This run uses the ASAP7 PDK with modified .lib files. The gates' delay, capacitance and power values were changed, so the results differ from those of the original ASAP7. The other PDK files (.lef, .gds, wire RC) are unchanged.

<file path="config.mk">
export PLATFORM = asap7
export DESIGN_NAME = eu_operand_cache_mc
export DESIGN_NICKNAME = d
export VERILOG_FILES = /design/src/rtl/eu_operand_cache_mc.sv
export SDC_FILE = /design/constraint.sdc
export NUM_CORES = 2
export LEC_CHECK = 0
export ABC_AREA = 1
export BUFFER_PORTS_ARGS = -buffer_cell BUFx2_ASAP7_75t_R
export CORE_MARGIN = 0.75
export CORE_UTILIZATION = 55
export CORNER = TC
export DETAILED_ROUTE_END_ITERATION = 6
export PLACE_DENSITY_LB_ADDON = 0.12
export SLEW_MARGIN = 15
export SYNTH_ARGS = -nofsm -noshare
export SYNTH_HDL_FRONTEND = slang
export SYNTH_SLANG_ARGS = --single-unit
export TC_NLDM_LIB_FILES = /design/modified/asap7sc7p5t_AO_RVT_TT_nldm_211120.lib /design/modified/asap7sc7p5t_INVBUF_RVT_TT_nldm_220122.lib /design/modified/asap7sc7p5t_OA_RVT_TT_nldm_211120.lib /design/modified/asap7sc7p5t_SIMPLE_RVT_TT_nldm_211120.lib /design/modified/asap7sc7p5t_SEQ_RVT_TT_nldm_220123.lib
</file>
<file path="constraint.sdc">
# times in ps, capacitances in fF
create_clock -name clk -period 1710 [get_ports clk]
set_input_delay 85.5 -clock clk [delete_from_list [all_inputs] [get_ports clk]]
set_output_delay 85.5 -clock clk [all_outputs]
set_load 0.5 [all_outputs]
</file>
<file path="src/rtl/eu_operand_cache_mc.sv">
// Fully associative tagged operand cache: multi-port prioritised writes, 1-cycle icon reads,
// and an instruction FSM that gathers two operands and issues them to the ALU.
//
// state   | meaning
// S_IDLE  | no instruction held, instr_ready_o=1
// S_WAIT  | operand tags latched, waiting for both to be present
// S_ISSUE | operands captured and presented to ALU until accepted
module eu_operand_cache_mc #(
    parameter int DATA_W         = 32,
    parameter int ADDR_W         = 8,
    parameter int DEPTH          = 8,
    parameter int NUM_WCH        = 2,
    parameter bit CONSUME_ON_USE = 1'b1
) (
    input  logic                        clk,
    input  logic                        reset_n,
    input  logic [NUM_WCH-1:0]          icon_wvalid_i,
    input  logic [NUM_WCH*ADDR_W-1:0]   icon_waddr_i,
    input  logic [NUM_WCH*DATA_W-1:0]   icon_wdata_i,
    output logic [NUM_WCH-1:0]          icon_wready_o,
    input  logic                        alu_wvalid_i,
    input  logic [ADDR_W-1:0]           alu_waddr_i,
    input  logic [DATA_W-1:0]           alu_wdata_i,
    output logic                        alu_wready_o,
    input  logic                        icon_rvalid_i,
    input  logic [ADDR_W-1:0]           icon_raddr_i,
    output logic                        icon_rdone_o,
    output logic                        icon_rsuccess_o,
    output logic [DATA_W-1:0]           icon_rdata_o,
    input  logic                        instr_valid_i,
    input  logic [ADDR_W-1:0]           instr_op0_addr_i,
    input  logic [ADDR_W-1:0]           instr_op1_addr_i,
    output logic                        instr_ready_o,
    output logic                        alu_op_valid_o,
    output logic [DATA_W-1:0]           alu_op0_o,
    output logic [DATA_W-1:0]           alu_op1_o,
    input  logic                        alu_op_ready_i,
    output logic [$clog2(DEPTH+1)-1:0]  occupancy_o
);
    localparam int NP    = NUM_WCH + 1;
    localparam int OCC_W = $clog2(DEPTH + 1);

    typedef enum logic [1:0] {S_IDLE, S_WAIT, S_ISSUE} state_t;

    state_t               state_q, state_n;
    logic [DEPTH-1:0]     valid_q, valid_n;
    logic [ADDR_W-1:0]    tag_q  [DEPTH];
    logic [DATA_W-1:0]    data_q [DEPTH];
    logic [ADDR_W-1:0]    op0_tag_q, op1_tag_q;

    // Port 0 is the ALU (highest priority), ports 1..NUM_WCH are icon channels in order.
    logic [NP-1:0]        wv, wready;
    logic [ADDR_W-1:0]    wtag [NP];
    logic [DATA_W-1:0]    wdat [NP];
    logic [DEPTH-1:0]     whit [NP];
    logic [DEPTH-1:0]     wen_vec [NP];

    logic [DEPTH-1:0]     rd_hit, op0_hit, op1_hit, free_mask;
    logic [DEPTH-1:0]     hit_claim, claimed, free_left, pick;
    logic                 conflict, issue_fire, latch_instr, capture_ops;
    logic [DATA_W-1:0]    rd_data, op0_data, op1_data;
    logic [OCC_W-1:0]     occ_n;

    always_comb begin
        wv[0]   = alu_wvalid_i;
        wtag[0] = alu_waddr_i;
        wdat[0] = alu_wdata_i;
        for (int c = 0; c < NUM_WCH; c++) begin
            wv[c+1]   = icon_wvalid_i[c];
            wtag[c+1] = icon_waddr_i[c*ADDR_W +: ADDR_W];
            wdat[c+1] = icon_wdata_i[c*DATA_W +: DATA_W];
        end
    end

    always_comb begin
        rd_hit   = '0;
        op0_hit  = '0;
        op1_hit  = '0;
        rd_data  = '0;
        op0_data = '0;
        op1_data = '0;
        for (int e = 0; e < DEPTH; e++) begin
            rd_hit[e]  = valid_q[e] && (tag_q[e] == icon_raddr_i);
            op0_hit[e] = valid_q[e] && (tag_q[e] == op0_tag_q);
            op1_hit[e] = valid_q[e] && (tag_q[e] == op1_tag_q);
            for (int p = 0; p < NP; p++) begin
                whit[p][e] = valid_q[e] && (tag_q[e] == wtag[p]);
            end
            if (rd_hit[e])  rd_data  = rd_data  | data_q[e];
            if (op0_hit[e]) op0_data = op0_data | data_q[e];
            if (op1_hit[e]) op1_data = op1_data | data_q[e];
        end
    end

    assign issue_fire = (state_q == S_ISSUE) && alu_op_ready_i;

    always_comb begin
        free_mask = '0;
        if (CONSUME_ON_USE) begin
            if (icon_rvalid_i) free_mask = free_mask | rd_hit;
            if (issue_fire)    free_mask = free_mask | op0_hit | op1_hit;
        end
    end

    // Entries freed this cycle are reusable at once; entries any writer hits are never allocated.
    always_comb begin
        hit_claim = '0;
        for (int p = 0; p < NP; p++) begin
            if (wv[p]) hit_claim = hit_claim | whit[p];
        end
        claimed   = hit_claim;
        free_left = '0;
        pick      = '0;
        conflict  = 1'b0;
        for (int p = 0; p < NP; p++) begin
            conflict = 1'b0;
            for (int q = 0; q < NP; q++) begin
                if (q < p && wv[q] && (wtag[q] == wtag[p])) conflict = 1'b1;
            end
            free_left  = (~valid_q | free_mask) & ~claimed;
            pick       = free_left & (~free_left + {{(DEPTH-1){1'b0}}, 1'b1});
            wready[p]  = !conflict && ((|whit[p]) || (|free_left));
            wen_vec[p] = '0;
            if (wv[p] && wready[p]) begin
                if (|whit[p]) begin
                    wen_vec[p] = whit[p];
                end else begin
                    wen_vec[p] = pick;
                    claimed    = claimed | pick;
                end
            end
        end
    end

    assign alu_wready_o = wready[0];
    always_comb begin
        for (int c = 0; c < NUM_WCH; c++) icon_wready_o[c] = wready[c+1];
    end

    always_comb begin
        valid_n = valid_q & ~free_mask;
        for (int p = 0; p < NP; p++) valid_n = valid_n | wen_vec[p];
        occ_n = '0;
        for (int e = 0; e < DEPTH; e++) occ_n = occ_n + OCC_W'(valid_n[e]);
    end

    always_ff @(posedge clk or negedge reset_n) begin
        if (!reset_n) begin
            valid_q     <= '0;
            occupancy_o <= '0;
            for (int e = 0; e < DEPTH; e++) begin
                tag_q[e]  <= '0;
                data_q[e] <= '0;
            end
        end else begin
            valid_q     <= valid_n;
            occupancy_o <= occ_n;
            for (int e = 0; e < DEPTH; e++) begin
                for (int p = 0; p < NP; p++) begin
                    if (wen_vec[p][e]) begin
                        tag_q[e]  <= wtag[p];
                        data_q[e] <= wdat[p];
                    end
                end
            end
        end
    end

    always_ff @(posedge clk or negedge reset_n) begin
        if (!reset_n) begin
            icon_rdone_o    <= 1'b0;
            icon_rsuccess_o <= 1'b0;
            icon_rdata_o    <= '0;
        end else begin
            icon_rdone_o    <= icon_rvalid_i;
            icon_rsuccess_o <= icon_rvalid_i && (|rd_hit);
            icon_rdata_o    <= icon_rvalid_i ? rd_data : '0;
        end
    end

    always_comb begin
        state_n       = state_q;
        instr_ready_o = 1'b0;
        latch_instr   = 1'b0;
        capture_ops   = 1'b0;
        case (state_q)
            S_IDLE: begin
                instr_ready_o = 1'b1;
                if (instr_valid_i) begin
                    latch_instr = 1'b1;
                    state_n     = S_WAIT;
                end
            end
            S_WAIT: begin
                if ((|op0_hit) && (|op1_hit)) begin
                    capture_ops = 1'b1;
                    state_n     = S_ISSUE;
                end
            end
            S_ISSUE: begin
                if (alu_op_ready_i) state_n = S_IDLE;
            end
            default: state_n = S_IDLE;
        endcase
    end

    assign alu_op_valid_o = (state_q == S_ISSUE);

    always_ff @(posedge clk or negedge reset_n) begin
        if (!reset_n) begin
            state_q   <= S_IDLE;
            op0_tag_q <= '0;
            op1_tag_q <= '0;
            alu_op0_o <= '0;
            alu_op1_o <= '0;
        end else begin
            state_q <= state_n;
            if (latch_instr) begin
                op0_tag_q <= instr_op0_addr_i;
                op1_tag_q <= instr_op1_addr_i;
            end
            if (capture_ops) begin
                alu_op0_o <= op0_data;
                alu_op1_o <= op1_data;
            end
        end
    end
endmodule

</file>
<file path="asap7_excerpts/config.mk">
# Excerpt of asap7/config.mk
# A value set with ?= is a default, which the design's own settings replace.
export DONT_USE_CELLS          = *x1p*_ASAP7* *xp*_ASAP7*
export DONT_USE_CELLS          += SDF* ICG*
export IO_PLACER_H             ?= M4
export IO_PLACER_V             ?= M5
export PLACE_DENSITY ?= 0.60
export MIN_ROUTING_LAYER       ?= M2
export MIN_CLK_ROUTING_LAYER   ?= M4
export MAX_ROUTING_LAYER       ?= M7
</file>
<file path="asap7_excerpts/tech.lef">
# Excerpt of asap7/lef/asap7_tech_1x_201209.lef
LAYER M2
  TYPE ROUTING ;
  DIRECTION HORIZONTAL ;
  WIDTH 0.018 ;
  PITCH 0.045 0.036 ;
END M2
LAYER M3
  TYPE ROUTING ;
  DIRECTION VERTICAL ;
  PITCH 0.036 ;
  WIDTH 0.018 ;
END M3
LAYER M4
  TYPE ROUTING ;
  DIRECTION HORIZONTAL ;
  PITCH 0.048 ;
  WIDTH 0.024 ;
END M4
LAYER M5
  TYPE ROUTING ;
  DIRECTION VERTICAL ;
  PITCH 0.048 ;
  WIDTH 0.024 ;
END M5
LAYER M6
  TYPE ROUTING ;
  DIRECTION HORIZONTAL ;
  PITCH 0.064 ;
  WIDTH 0.032 ;
END M6
LAYER M7
  TYPE ROUTING ;
  DIRECTION VERTICAL ;
  PITCH 0.064 ;
  WIDTH 0.032 ;
  TYPE ROUTING ;
  DIRECTION VERTICAL ;
END M7
# Excerpt of asap7/lef/asap7sc7p5t_28_R_1x_220121a.lef
SITE asap7sc7p5t
  CLASS CORE ;
  SIZE 0.054 BY 0.270 ;
END asap7sc7p5t
</file>
<file path="asap7_excerpts/setRC.tcl">
# Excerpt of asap7/setRC.tcl
# Resistance in kohm and capacitance in fF, per um of wire. Final timing uses extracted values instead.
set_layer_rc -layer M2 -resistance 4.62311E-02 -capacitance 1.84542E-01
set_layer_rc -layer M3 -resistance 3.63251E-02 -capacitance 1.53955E-01
set_layer_rc -layer M4 -resistance 2.03083E-02 -capacitance 1.89434E-01
set_layer_rc -layer M5 -resistance 1.93005E-02 -capacitance 1.71593E-01
set_layer_rc -layer M6 -resistance 1.18619E-02 -capacitance 1.76146E-01
set_layer_rc -layer M7 -resistance 1.25311E-02 -capacitance 1.47030E-01
set_wire_rc -signal -resistance 3.23151E-02 -capacitance 1.73323E-01
set_wire_rc -clock -resistance 5.13971E-02 -capacitance 1.44549E-01
</file>
<file path="asap7_excerpts/modified/cells.lib">
/* modified .lib: these are not the original PDK's values */
/* An excerpt, not the whole library; the values are the modified ones that the flow read. Cells:
   for some kinds of gate, the type with the most total area after synthesis. Some cells of the
   worst setup path after layout are included. Some of that path's arcs have their delay table, with
   only the index points near the path's slews and loads. Where several tables fit an arc's edges,
   the slowest sets its delay; tables that set no delay on this path are left out. Further tables
   are examples, with their first few index points only. All files have the units and conditions of
   the first. Other cells, attributes and tables are omitted. */
/* /design/modified/asap7sc7p5t_AO_RVT_TT_nldm_211120.lib (modified) */
library (asap7sc7p5t_AO_RVT_TT_nldm_211120) {
  delay_model : table_lookup;
  capacitive_load_unit (1,ff);
  leakage_power_unit : "1pW";
  time_unit : "1ps";
  voltage_unit : "1V";
  nom_voltage : 0.7;
  lu_table_template (delay_template_7x7_x1) {
    variable_1 : input_net_transition;
    variable_2 : total_output_net_capacitance;
  }
  cell (AO21x1_ASAP7_75t_R) {
    area : 0.08748;
    leakage_power () {
      value : 122.546;
    }
    pin (Y) {
      direction : output;
      function : "(A1 * A2) + (B)";
      timing () {
        related_pin : "A1";
        timing_sense : positive_unate;
        timing_type : combinational;
        cell_rise (delay_template_7x7_x1) {
          index_1 ("5, 10");
          index_2 ("0.72, 1.44");
          values ( \
            "19.3528, 23.1512", \
            "20.6387, 24.4353" \
          );
        }
      }
    }
    pin (A1) {
      direction : input;
      capacitance : 0.411459;
    }
    pin (A2) {
      direction : input;
      capacitance : 0.421815;
    }
    pin (B) {
      direction : input;
      capacitance : 0.422345;
    }
  }
}
/* /design/modified/asap7sc7p5t_INVBUF_RVT_TT_nldm_220122.lib (modified) */
library (asap7sc7p5t_INVBUF_RVT_TT_nldm_211120) {
  lu_table_template (delay_template_7x7_x1) {
    variable_1 : input_net_transition;
    variable_2 : total_output_net_capacitance;
  }
  cell (BUFx2_ASAP7_75t_R) {
    area : 0.0729;
    leakage_power () {
      value : 118.691;
    }
    pin (Y) {
      direction : output;
      function : "A";
    }
    pin (A) {
      direction : input;
      capacitance : 0.470166;
    }
  }
  cell (BUFx3_ASAP7_75t_R) {
    area : 0.08748;
    pin (Y) {
      direction : output;
      function : "A";
      timing () {
        related_pin : "A";
        timing_sense : positive_unate;
        timing_type : combinational;
        cell_fall (delay_template_7x7_x1) {
          index_1 ("10, 20, 40");
          index_2 ("11.52, 23.04, 46.08");
          values ( \
            "26.9667, 38.0134, 59.826", \
            "29.9942, 41.0308, 62.8204", \
            "35.7703, 46.7028, 68.4553" \
          );
        }
      }
    }
    pin (A) {
      direction : input;
      capacitance : 0.554039;
    }
  }
  cell (INVx1_ASAP7_75t_R) {
    area : 0.04374;
    leakage_power () {
      value : 70.5991;
    }
    pin (Y) {
      direction : output;
      function : "!A";
      timing () {
        related_pin : "A";
        timing_sense : negative_unate;
        timing_type : combinational;
        cell_rise (delay_template_7x7_x1) {
          index_1 ("20, 40");
          index_2 ("0.72, 1.44, 2.88, 5.76");
          values ( \
            "11.4773, 15.1159, 20.953, 32.1329", \
            "15.533, 20.4916, 27.9537, 39.5623" \
          );
        }
      }
    }
    pin (A) {
      direction : input;
      capacitance : 0.564134;
    }
  }
}
/* /design/modified/asap7sc7p5t_OA_RVT_TT_nldm_211120.lib (modified) */
library (asap7sc7p5t_OA_RVT_TT_nldm_211120) {
  lu_table_template (delay_template_7x7_x1) {
    variable_1 : input_net_transition;
    variable_2 : total_output_net_capacitance;
  }
  power_lut_template (power_template_7x7_x1) {
    variable_1 : input_transition_time;
    variable_2 : total_output_net_capacitance;
  }
  cell (OAI21x1_ASAP7_75t_R) {
    area : 0.11664;
    leakage_power () {
      value : 163.899;
    }
    pin (Y) {
      direction : output;
      function : "(!A1 * !A2) + (!B)";
      timing () {
        related_pin : "A1";
        timing_sense : negative_unate;
        timing_type : combinational;
        cell_fall (delay_template_7x7_x1) {
          index_1 ("20, 40, 80");
          index_2 ("2.88, 5.76, 11.52");
          values ( \
            "15.2076, 22.4765, 36.7399", \
            "18.5835, 26.524, 40.9153", \
            "23.572, 33.065, 49.0984" \
          );
        }
      }
      internal_power () {
        related_pin : "B";
        when : "(!A1 * A2)";
        rise_power (power_template_7x7_x1) {
          index_1 ("5, 10, 20");
          index_2 ("0.72, 1.44, 2.88");
          values ( \
            "0.445421, 0.450205, 0.457892", \
            "0.432447, 0.441111, 0.44426", \
            "0.426808, 0.429341, 0.439329" \
          );
        }
      }
    }
    pin (A1) {
      direction : input;
      capacitance : 0.878796;
    }
    pin (A2) {
      direction : input;
      capacitance : 0.752473;
    }
    pin (B) {
      direction : input;
      capacitance : 0.988045;
    }
  }
}
/* /design/modified/asap7sc7p5t_SIMPLE_RVT_TT_nldm_211120.lib (modified) */
library (asap7sc7p5t_SIMPLE_RVT_TT_nldm_211120) {
  lu_table_template (delay_template_7x7_x1) {
    variable_1 : input_net_transition;
    variable_2 : total_output_net_capacitance;
  }
  power_lut_template (power_template_7x7_x1) {
    variable_1 : input_transition_time;
    variable_2 : total_output_net_capacitance;
  }
  cell (AND2x2_ASAP7_75t_R) {
    area : 0.08748;
    leakage_power () {
      value : 127.318;
    }
    pin (Y) {
      direction : output;
      function : "(A * B)";
      timing () {
        related_pin : "A";
        timing_sense : positive_unate;
        timing_type : combinational;
        cell_rise (delay_template_7x7_x1) {
          index_1 ("5, 10, 20");
          index_2 ("1.44, 2.88, 5.76");
          values ( \
            "23.7421, 28.1202, 35.7266", \
            "25.2221, 29.5869, 37.2226", \
            "28.0427, 32.4, 40.0163" \
          );
        }
      }
    }
    pin (A) {
      direction : input;
      capacitance : 0.357661;
    }
    pin (B) {
      direction : input;
      capacitance : 0.389478;
    }
  }
  cell (FAx1_ASAP7_75t_R) {
    area : 0.20412;
    leakage_power () {
      value : 275.846;
    }
    pin (CON) {
      direction : output;
      function : "(!A * !B) + (!A * !CI) + (!B * !CI)";
    }
    pin (SN) {
      direction : output;
      function : "(A * B * !CI) + (A * !B * CI) + (!A * B * CI) + (!A * !B * !CI)";
      timing () {
        related_pin : "CON";
        timing_sense : negative_unate;
        timing_type : combinational_fall;
        when : "(A * B * !CI)";
        cell_fall (delay_template_7x7_x1) {
          index_1 ("10, 20, 40");
          index_2 ("0.72, 1.44, 2.88");
          values ( \
            "8.12138, 10.5821, 15.455", \
            "10.5101, 13.2029, 18.011", \
            "13.7149, 17.381, 23.2595" \
          );
        }
      }
    }
    pin (A) {
      direction : input;
      capacitance : 1.73561;
    }
    pin (B) {
      direction : input;
      capacitance : 1.89687;
    }
    pin (CI) {
      direction : input;
      capacitance : 1.41974;
    }
  }
  cell (NAND2x1_ASAP7_75t_R) {
    area : 0.08748;
    leakage_power () {
      value : 118.606;
    }
    pin (Y) {
      direction : output;
      function : "(!A) + (!B)";
    }
    pin (A) {
      direction : input;
      capacitance : 0.92087;
    }
    pin (B) {
      direction : input;
      capacitance : 0.921008;
    }
  }
  cell (NAND3x1_ASAP7_75t_R) {
    area : 0.16038;
    pin (Y) {
      direction : output;
      function : "(!A) + (!B) + (!C)";
      timing () {
        related_pin : "A";
        timing_sense : negative_unate;
        timing_type : combinational;
        cell_rise (delay_template_7x7_x1) {
          index_1 ("10, 20, 40, 80");
          index_2 ("1.44, 2.88, 5.76");
          values ( \
            "17.4827, 24.646, 38.5968", \
            "21.65, 28.7084, 42.8024", \
            "28.8848, 37.5302, 51.4872", \
            "39.2562, 50.9771, 68.6086" \
          );
        }
      }
    }
    pin (A) {
      direction : input;
      capacitance : 1.20303;
    }
    pin (B) {
      direction : input;
      capacitance : 1.17211;
    }
    pin (C) {
      direction : input;
      capacitance : 1.12344;
    }
  }
  cell (NOR2x1_ASAP7_75t_R) {
    area : 0.08748;
    leakage_power () {
      value : 68.9328;
    }
    pin (Y) {
      direction : output;
      function : "(!A * !B)";
      internal_power () {
        related_pin : "B";
        rise_power (power_template_7x7_x1) {
          index_1 ("5, 10, 20");
          index_2 ("0.72, 1.44");
          values ( \
            "0.214396, 0.218598", \
            "0.207599, 0.214064", \
            "0.202932, 0.206377" \
          );
        }
      }
    }
    pin (A) {
      direction : input;
      capacitance : 0.851156;
    }
    pin (B) {
      direction : input;
      capacitance : 0.864603;
    }
  }
  cell (NOR3x1_ASAP7_75t_R) {
    area : 0.16038;
    pin (Y) {
      direction : output;
      function : "(!A * !B * !C)";
      timing () {
        related_pin : "B";
        timing_sense : negative_unate;
        timing_type : combinational;
        cell_fall (delay_template_7x7_x1) {
          index_1 ("20, 40");
          index_2 ("0.72, 1.44");
          values ( \
            "15.1266, 17.6954", \
            "20.1028, 23.4028" \
          );
        }
      }
    }
    pin (A) {
      direction : input;
      capacitance : 1.11846;
    }
    pin (B) {
      direction : input;
      capacitance : 1.08648;
    }
    pin (C) {
      direction : input;
      capacitance : 1.04992;
    }
  }
  cell (OR3x1_ASAP7_75t_R) {
    area : 0.08748;
    leakage_power () {
      value : 79.0292;
    }
    pin (Y) {
      direction : output;
      function : "(A) + (B) + (C)";
      timing () {
        related_pin : "A";
        timing_sense : positive_unate;
        timing_type : combinational;
        cell_rise (delay_template_7x7_x1) {
          index_1 ("5, 10, 20");
          index_2 ("0.72, 1.44, 2.88");
          values ( \
            "15.9656, 19.638, 26.6168", \
            "17.9765, 21.6419, 28.6318", \
            "21.4265, 25.1008, 32.0983" \
          );
        }
      }
    }
    pin (A) {
      direction : input;
      capacitance : 0.437717;
    }
    pin (B) {
      direction : input;
      capacitance : 0.409266;
    }
    pin (C) {
      direction : input;
      capacitance : 0.409478;
    }
  }
  cell (TIEHIx1_ASAP7_75t_R) {
    area : 0.04374;
    leakage_power () {
      value : 0.771613;
    }
    pin (H) {
      direction : output;
      function : "1";
    }
  }
  cell (XOR2x2_ASAP7_75t_R) {
    area : 0.16038;
    leakage_power () {
      value : 212.973;
    }
    pin (Y) {
      direction : output;
      function : "(A * !B) + (!A * B)";
      timing () {
        related_pin : "A";
        timing_sense : negative_unate;
        timing_type : combinational;
        when : "B";
        cell_rise (delay_template_7x7_x1) {
          index_1 ("80, 160");
          index_2 ("1.44, 2.88");
          values ( \
            "41.7621, 44.939", \
            "50.8047, 53.9945" \
          );
        }
      }
    }
    pin (A) {
      direction : input;
      capacitance : 0.801128;
    }
    pin (B) {
      direction : input;
      capacitance : 0.845667;
    }
  }
}
/* /design/modified/asap7sc7p5t_SEQ_RVT_TT_nldm_220123.lib (modified) */
library (asap7sc7p5t_SEQ_RVT_TT_nldm_220123) {
  lu_table_template (delay_template_7x7) {
    variable_1 : input_net_transition;
    variable_2 : total_output_net_capacitance;
  }
  power_lut_template (passive_power_template_7x1) {
    variable_1 : input_transition_time;
  }
  cell (DFFASRHQNx1_ASAP7_75t_R) {
    area : 0.37908;
    leakage_power () {
      value : 213.531;
    }
    pin (QN) {
      direction : output;
      function : "IQN";
      timing () {
        related_pin : "CLK";
        timing_sense : non_unate;
        timing_type : rising_edge;
        cell_fall (delay_template_7x7) {
          index_1 ("10, 20");
          index_2 ("11.52, 23.04");
          values ( \
            "68.636, 94.2262", \
            "70.8569, 96.4478" \
          );
        }
      }
    }
    pin (CLK) {
      direction : input;
      capacitance : 0.402722;
      internal_power () {
        when : "(!D * !RESETN * !SETN * !QN)";
        rise_power (passive_power_template_7x1) {
          index_1 ("5, 10");
          values ( \
            "0.20026, 0.198081" \
          );
        }
      }
    }
    pin (D) {
      direction : input;
      capacitance : 0.488661;
    }
    pin (RESETN) {
      direction : input;
      capacitance : 0.643617;
    }
    pin (SETN) {
      direction : input;
      capacitance : 0.939122;
    }
    ff (IQN,IQNN) {
      clear : "!SETN";
      clocked_on : "CLK";
      next_state : "!D";
      preset : "!RESETN";
    }
  }
}
</file>
# results with the modified .lib
; ---- Yosys cells after proc, flatten, opt, wreduce, memory -nomap -nowiden
; Index checks and enable logic that the tools add are counted.
[classes]
n_addsub = 10
eq_ne = 56
muxes = 100
n_bitwise = 46
reduce_logical = 83
[ops]
columns = cell, n
row1 = 2-to-1 mux 32 bit, 49
row2 = bitwise OR 32 bit, 21
row3 = == test 8 bit, 51
row4 = 2-to-1 mux 8 bit, 39
row5 = bitwise OR 8 bit, 10
row6 = OR reduction 8 bit, 9
row7 = NOT 8 bit, 8
row8 = logical AND 1 bit, 59
row9 = AND 8 bit, 7
row10 = "adder 8 x 1 -> 8 bit, second input constant", 3
row11 = nonzero test 3 bit, 8
row12 = adder 4 x 1 -> 4 bit, 4
row13 = 2-to-1 mux 1 bit, 8
row14 = 2-to-1 mux 2 bit, 3
row15 = one-hot mux 2 bit (3 select lines), 1
row16 = adder 3 x 1 -> 4 bit, 1
row17 = "inequality test 2 bit, second input constant", 2
row18 = adder 2 x 1 -> 3 bit, 1
row19 = logical OR 1 bit, 3
row20 = AND reduction 3 bit, 1
row21 = adder 1 x 1 -> 2 bit, 1
row22 = "== test 2 x 1 -> 1 bit, second input constant", 1
row23 = "== test 2 bit, second input constant", 1
row24 = logical NOT 1 bit, 2
row25 = 2 further kinds, 2
[word_totals]
reg_bits = 448
in_bits = 152
output_inout_bits = 107

; ---- Logic depth before layout (Yosys ltp)
[depth]
depth_word = 38
mapped_depth = 42
depth_no_buf = 39

; ---- Least setup slack after synthesis
; Ideal clock, no wire load.
[synth_path]
path_type = input to register
startpoint = input port icon_raddr_i[7]
endpoint = register occupancy_o[2]
arrival_time_ps = 829.9
setup_slack_ps = 866.1
stages = 38
n_path_buf = 4
path_cell_list = BUFx3 BUFx6f AO21x1 AOI211x1 NAND2x1 OAI21x1 OAI21x1 NOR2x2 NOR2x1 NAND2x1 OAI21x1 BUFx6f OAI21x1 OAI21x1 NOR2x2 NAND2x2 OAI21x1 NOR3x2 [2 not listed] NOR2x1 AOI21x1 NAND2x2 NOR2x1 INVx2 NAND2x1 OR2x2 BUFx2 FAx1 INVx1 FAx1 INVx1 FAx1 INVx1 OAI21x1 OAI21x1 INVx1 OAI21x1
[synth_via]
word_cells_on_any_way = 70
cone_classes = 10 x add/sub / 8 x eq/ne / 12 x mux / 21 x bitwise / 19 x reduce/logical
[synth_rtl]
columns = element, line
row1 = from (decl), 26  ; input logic [ADDR_W-1:0] icon_raddr_i,
row2 = == test 8 bit, 83  ; rd_hit[e] = valid_q[e] && (tag_q[e] == icon_raddr_i);
row3 = logical AND 1 bit, 83
row4 = 2-to-1 mux 8 bit (*), 100  ; if (icon_rvalid_i) free_mask = free_mask | rd_hit;
row5 = bitwise OR 8 bit (2 in series), 101  ; if (issue_fire) free_mask = free_mask | op0_hit | op1_hit;
row6 = 2-to-1 mux 8 bit (*), 101
row7 = bitwise OR 8 bit (*), 120  ; free_left = (~valid_q | free_mask) & ~claimed;
row8 = AND 8 bit, 120
row9 = NOT 8 bit, 121  ; pick = free_left & (~free_left + {{(DEPTH-1){1'b0}}, 1'b1});
row10 = [18 not listed], n/a
row11 = named net icon_wready_o[1], 20  ; output logic [NUM_WCH-1:0] icon_wready_o,
row12 = logical AND 1 bit (*), 124  ; if (wv[p] && wready[p]) begin
row13 = 2-to-1 mux 8 bit (*), 124
row14 = bitwise OR 8 bit (*), 142  ; for (int p = 0; p < NP; p++) valid_n = valid_n | wen_vec[p];
row15 = named net valid_n[3], 46  ; logic [DEPTH-1:0] valid_q, valid_n;
row16 = adder 3 x 1 -> 4 bit (*), 144  ; for (int e = 0; e < DEPTH; e++) occ_n = occ_n + OCC_W'(valid_n[e]);
row17 = adder 4 x 1 -> 4 bit (*) (4 in series), 144
row18 = named net occ_n[2], 62  ; logic [OCC_W-1:0] occ_n;
row19 = to (signal assigned), 157  ; occupancy_o <= occ_n;
row20 = to (decl), 38  ; output logic [$clog2(DEPTH+1)-1:0] occupancy_o
; The timed path passes the listed nets; every way through them passes the cells marked *.
; A chain may end at the register's enable or synchronous reset.

; ---- Worst setup path in the final report
[layout_path]
startpoint = register tag_q[57] (netlist bit)
endpoint = register occupancy_o[2]
[layout_via]
elab_chain_len = 38
word_cells_on_any_way = 75
cone_classes = 10 x add/sub / 6 x eq/ne / 15 x mux / 24 x bitwise / 20 x reduce/logical
[layout_lines]
columns = element, line
row1 = from (decl), 47  ; logic [ADDR_W-1:0] tag_q [DEPTH];
row2 = "from (signal, indexed assignment)", 161  ; tag_q[e] <= wtag[p];
row3 = == test 8 bit, 87  ; whit[p][e] = valid_q[e] && (tag_q[e] == wtag[p]);
row4 = logical AND 1 bit, 87
row5 = 2-to-1 mux 8 bit, 109  ; if (wv[p]) hit_claim = hit_claim | whit[p];
row6 = bitwise OR 8 bit, 109
row7 = 2-to-1 mux 8 bit, 109
row8 = bitwise OR 8 bit, 109
row9 = 2-to-1 mux 8 bit, 109
row10 = NOT 8 bit, 120
row11 = [21 not listed], n/a
row12 = 2-to-1 mux 8 bit, 124
row13 = bitwise OR 8 bit (*), 142
row14 = adder 1 x 1 -> 2 bit, 144
row15 = adder 2 x 1 -> 3 bit, 144
row16 = adder 3 x 1 -> 4 bit, 144
row17 = adder 4 x 1 -> 4 bit (3 in series), 144
row18 = adder 4 x 1 -> 4 bit (*), 144
row19 = named net occ_n[2], 62
; Marked as above.

; ---- The excerpt's cells in the synthesized netlist
[synth_cell_usage]
columns = lib_cell, n, area_um2
row1 = DFFASRHQNx1, 448, 169.828
row2 = NOR2x1, 498, 43.565
row3 = OAI21x1, 343, 40.008
row4 = BUFx2, 463, 33.753
row5 = INVx1, 658, 28.781
row6 = XOR2x2, 174, 27.906
row7 = AO21x1, 278, 24.319
row8 = NOR3x1, 113, 18.123
row9 = AND2x2, 176, 15.396
row10 = NAND2x1, 168, 14.697
row11 = BUFx3, 78, 6.823
row12 = OR3x1, 55, 4.811
row13 = NAND3x1, 25, 4.010
row14 = FAx1, 3, 0.612
row15 = TIEHIx1, 1, 0.044
row16 = other types (30), 1376, 176.243
row17 = all cells, 4857, 608.919

; ---- Worst setup path after layout, arc by arc
; Loads are pin plus wire capacitance. Wire resistance can move a delay away from a plain table lookup.
[layout_path_start]
path_type = register to register
launch_clk_at_ps = 93.6
[layout_path_arcs]
columns = lib_cell, pins, edge_in_out, wire_delay_in_ps, input_transition_ps, fanout, load_fF, arc_delay_ps, out_arrival_ps
row1 = DFFASRHQNx1, CLK to QN, rise to fall, 0.0, 13.7, 9, 13.58, 70.4, 164.0
row2 = XOR2x2, A to Y, fall to rise, 8.2, 80.4, 1, 0.91, 40.6, 212.8
row3 = NOR2x1, B to Y, rise to fall, 0.1, 9.9, 1, 1.29, 10.7, 223.6
row4 = NAND3x1, A to Y, fall to rise, 0.1, 24.4, 1, 1.47, 23.3, 247.1
row5 = NOR3x1, B to Y, rise to fall, 0.2, 30.1, 1, 0.76, 17.8, 265.1
row6 = BUFx3, A to Y, fall to fall, 0.1, 16.7, 31, 38.80, 38.1, 303.3
row7 = OAI21x1, A1 to Y, fall to rise, 32.9, 131.7, 1, 0.71, 27.0, 363.1
row8 = INVx1, A to Y, rise to fall, 0.1, 30.6, 1, 0.93, 12.8, 375.9
row9 = NOR2x1, B to Y, fall to rise, 0.1, 13.6, 3, 1.95, 15.5, 391.5
row10 = OAI21x1, A1 to Y, rise to fall, 0.1, 22.2, 3, 4.26, 19.0, 410.6
row11 = NOR2x2, B to Y, fall to rise, 0.2, 30.4, 3, 2.53, 16.9, 427.7
row12 = OAI21x1, B to Y, rise to fall, 0.4, 20.6, 2, 1.82, 14.1, 442.2
row13 = [16 not listed], n/a, n/a, n/a, n/a, n/a, n/a, n/a, n/a
row14 = FAx1, A to CON, fall to rise, 0.2, 35.2, 2, 1.75, 27.2, 1051.7
row15 = FAx1, CON to SN, rise to fall, 0.0, 38.5, 1, 0.70, 13.4, 1065.0
row16 = INVx1, A to Y, fall to rise, 0.1, 20.8, 1, 1.49, 15.5, 1080.6
row17 = FAx1, CI to CON, rise to fall, 0.1, 18.2, 2, 1.80, 18.5, 1099.2
row18 = FAx1, CON to SN, fall to rise, 0.0, 28.9, 1, 0.80, 14.5, 1113.7
row19 = INVx1, A to Y, rise to fall, 0.1, 29.6, 1, 1.50, 15.5, 1129.3
row20 = FAx1, CI to SN, fall to fall, 0.1, 17.1, 2, 1.52, 41.4, 1170.8
row21 = INVx1, A to Y, fall to rise, 0.1, 37.2, 1, 1.01, 16.9, 1187.8
row22 = OAI21x1, B to Y, rise to fall, 0.0, 18.7, 3, 2.84, 16.3, 1204.1
row23 = OAI21x1, A2 to Y, fall to rise, 0.2, 33.1, 1, 0.76, 14.5, 1218.8
row24 = INVx1, A to Y, rise to fall, 0.1, 15.9, 1, 0.91, 9.8, 1228.7
row25 = OAI21x1, A1 to Y, fall to rise, 0.1, 10.3, 1, 0.74, 10.4, 1239.2
[layout_path_end]
arrival_time_ps = 1239.3
t_required_ps = 1789.4
setup_slack_ps = 550.1

# results with the modified .lib
==> results_dict.tcl <==
set metrics [dict create \
    yosysSeqAreaShare_pct 27.9 \
    combPwrFrac_pct 60.5 \
    synth.most_common_cell "INVx1" \
    fmax_ghz 0.862 \
    grt_first_pass_wirelength_um 29600 \
    die_y_um 34.8 \
    ys_warn_count 1 \
    status "completed" \
    dp.cells 5376 \
    finalSetupViolCount 0 \
    via_count 50800 \
    cap_violations 0 \
    worst_ep_arrival_time_ps 1239 \
    synth.top_cell.area_share_pct 27.9 \
    cpMostUsedCell "OAI21x1" \
    synthAdderAreaFrac_pct 0.101 \
    synth_common_cells "658 x INVx1, 498 x NOR2x1, 463 x BUFx2" \
    synth_seq_cells 448 \
    synth_comb_area_leader "compound AO/OA/AOI/OAI gates" \
    tightest_slew_ps 297 \
    numCtsBuffers 29 \
    ys.flop_type "DFFASRHQNx1" \
    synthCells 4857 \
    clkPwrFrac_pct 12.8 \
    cp_max_fo 44 \
    final_cells 5428 \
    finalCriticalPeriod_ps 1160 \
    post-route-period-util_pct 67.8 \
    drcViolationCount 0 \
    timing.setup.tns_ps 0 \
    fin_nets 5257 \
    cts.sinks 448 \
    htree_num_levels 1 \
    required_ps 1789 \
    slew_headroom_pct 7.22 \
    cts_hold_buf 1 \
    cts_resized 0 \
    wl_per_cell_um 4.01 \
    die_w_um 34.8 \
    io_buffers 258 \
    overflow 0 \
    first_iter_violations 1599 \
    leakage_nw 484 \
    place_congestion 0.642 \
    clk_path_buf_depth 3 \
    drt-total-wl_um 21800 \
    rsz0062_at_grt "no" \
    coreArea_sq_mm 0.00110 \
    max_stage_delay_ps 89 \
    dieArea_sq_mm 0.00121 \
    viasPerCell 9.36 \
    num_io_pins 259 \
    dr.pass1.iters 5 \
    switching_power_mw 0.902 \
    cp-end-kind "register" \
    postCtsSetupRepairBufs 0 \
    seqPwrFrac_pct 26.7 \
    clock_tree.root_cell "BUFx8" \
    grt_pass1_vias 42300 \
    final_hold_viol_count 0 \
    synth_compound_gate_area_share_pct 31.3 \
    switching_share_pct 44.1 \
    hold_path.class "in -> reg" \
    netlist-cell-type-count 45 \
    criticalPathCategory "reg -> reg" \
    powerDensity_mw_per_mm2 3230 \
    synthTopCellsByArea "DFFASRHQNx1 28%, NOR2x1 7.2%, OAI21x1 6.6%" \
    dp_hpwl_um 14400 \
    diodes 0 \
    syn_area_sq_um 609 \
    drive_above_1_share_pct 26.6 \
    ys_async_sr_fraction_pct 100 \
    cp-start-kind "register" \
    grt_max_degree 106 \
    num_rows 123 \
    yosys.area_share.xor_xnor_pct 8.93 \
    initial_core_util_pct 55.1 \
    internal_power_mw 1.14 \
    ant_nets 0 \
    skew_ps 12.3 \
    clk_pin_slew_worst_paths_ps 14 \
    cts_tree "built" \
    peakVddDrop_uv 1440 \
    fillers 6244 \
    area_growth_pct 3.75 \
    synth_top_area_cell "DFFASRHQNx1" \
    maxSlewViolCount 0 \
    clock_latency_ps 95 \
    synthSimpleGateAreaFrac_pct 19.8 \
    grt_use_total_pct 20.7 \
    cp_slowest_cell "NOR2x2" \
    avgSynthCellArea_sq_um 0.125 \
]
==> critical path: cells and delay by family (launching register included) <==
family / cells / cell delay (ps)
AOI/OAI and AO/OA: 12 / 250
and+or+nand+nor: 13 / 428
xor gates and xnor gates: 1 / 41
buffers and inverters: 8 / 181
DFF: 1 / 70
adders and majority gates: 3 / 115
==> layout by cell type (no fill, tap or decap), types with 113 or more instances in the layout <==
master	instances
XOR2x2	174
AO21x1	277
BUFx2	261
AO22x1	170
AO221x1	145
TIEHIx1	448
XNOR2x2	151
OA21x2	309
OAI21x1	343
NAND2x1	168
NOR3x1	113
AO32x1	157
DFFASRHQNx1	448
AND2x2	176
NOR2x1	498
INVx1	654
==> power groups by stage <==
| stage | registers (mW) | logic (mW) | clock network (mW) |
|---|---|---|---|
| 2_1_floorplan | 0.415 | 1.21 | 0 |
| 3_3_place_gp | 0.543 | 1.20 | 0 |
| 3_5_place_dp | 0.544 | 1.21 | 0 |
| 4_1_cts | 0.540 | 1.21 | 0.260 |
| 5_1_grt | 0.548 | 1.27 | 0.270 |
| 6_report | 0.545 | 1.24 | 0.261 |
==> registers in the layout, summed over array words and instances (netlist names) <==
| register | cells |
|---|---|
| data_q | 256 |
| op0_tag_q | 8 |
| icon_rsuccess_o | 1 |
| op1_tag_q | 8 |
| occupancy_o | 4 |
| alu_op0_o | 32 |
| tag_q | 64 |
| icon_rdata_o | 32 |
| valid_q | 8 |
| state_q | 2 |
| alu_op1_o | 32 |
| icon_rdone_o | 1 |
==> per-layer routing <==
| layer | wire [um] | track usage (%) | vias up |
|---|---|---|---|
| M4 | 3810 | 8.69 | 1002 |
| M1 | - | - | 16400 |
| M6 | 74 | 0.343 | 8 |
| M2 | 6410 | 44.0 | 27700 |
| M7 | 11 | 0.0774 | - |
| M5 | 1140 | 6.09 | 53 |
| M3 | 10300 | 42.3 | 5639 |
==> worst paths after layout <==
| path | startpoint | end | slack [ps] | depth (start not counted) |
|---|---|---|---|---|
| hold / removal | icon_rvalid_i | icon_rdone_o | 7 | 1 |
| setup reg to reg | tag_q[57] | occupancy_o[2] | 550 | 37 |
| min in group asynchronous | reset_n | alu_op0_o[22] | 16 | 2 |
| max in group asynchronous | reset_n | icon_rdata_o[0] | 1421 | 4 |
| setup / recovery | tag_q[57] | occupancy_o[2] | 550 | 37 |
| hold reg to reg | data_q[221] | data_q[221] | 36 | 1 |
==> per-stage QoR <==
step	worst slack (ps)	power [mW]	hold slack, ps	util, %	instance area, sq um
after floorplan	866	1.63	35.7	-	628
after global placement	537	1.74	36.5	56.0	619
after detailed placement	521	1.75	36.9	56.0	619
after CTS	579	2.01	3.87	57.1	631
after global routing	521	2.09	1.18	57.2	632
final	550	2.04	6.73	57.2	632
==> logic make-up after synthesis <==
kind of cell | Yosys count
and+or+nand+nor | 1210
xor gates and xnor gates | 338
buffers and inverters | 1228
AOI/OAI and AO/OA | 1629
other | 1
DFF | 448
adders and majority gates | 3
==> cell type report <==
type	count	area, sq um	share of cell area [%]
tap	308	8.98	1.42
inverter	670	29.6	4.68
multi-input combinational	3180	366	58.0
clock inverter	11	1.71	0.270
clock buffer	38	10.4	1.65
tie	448	19.6	3.10
timing repair buffer	325	25.5	4.03
sequential	448	170	26.9
Power figures use the tool's default switching activity.
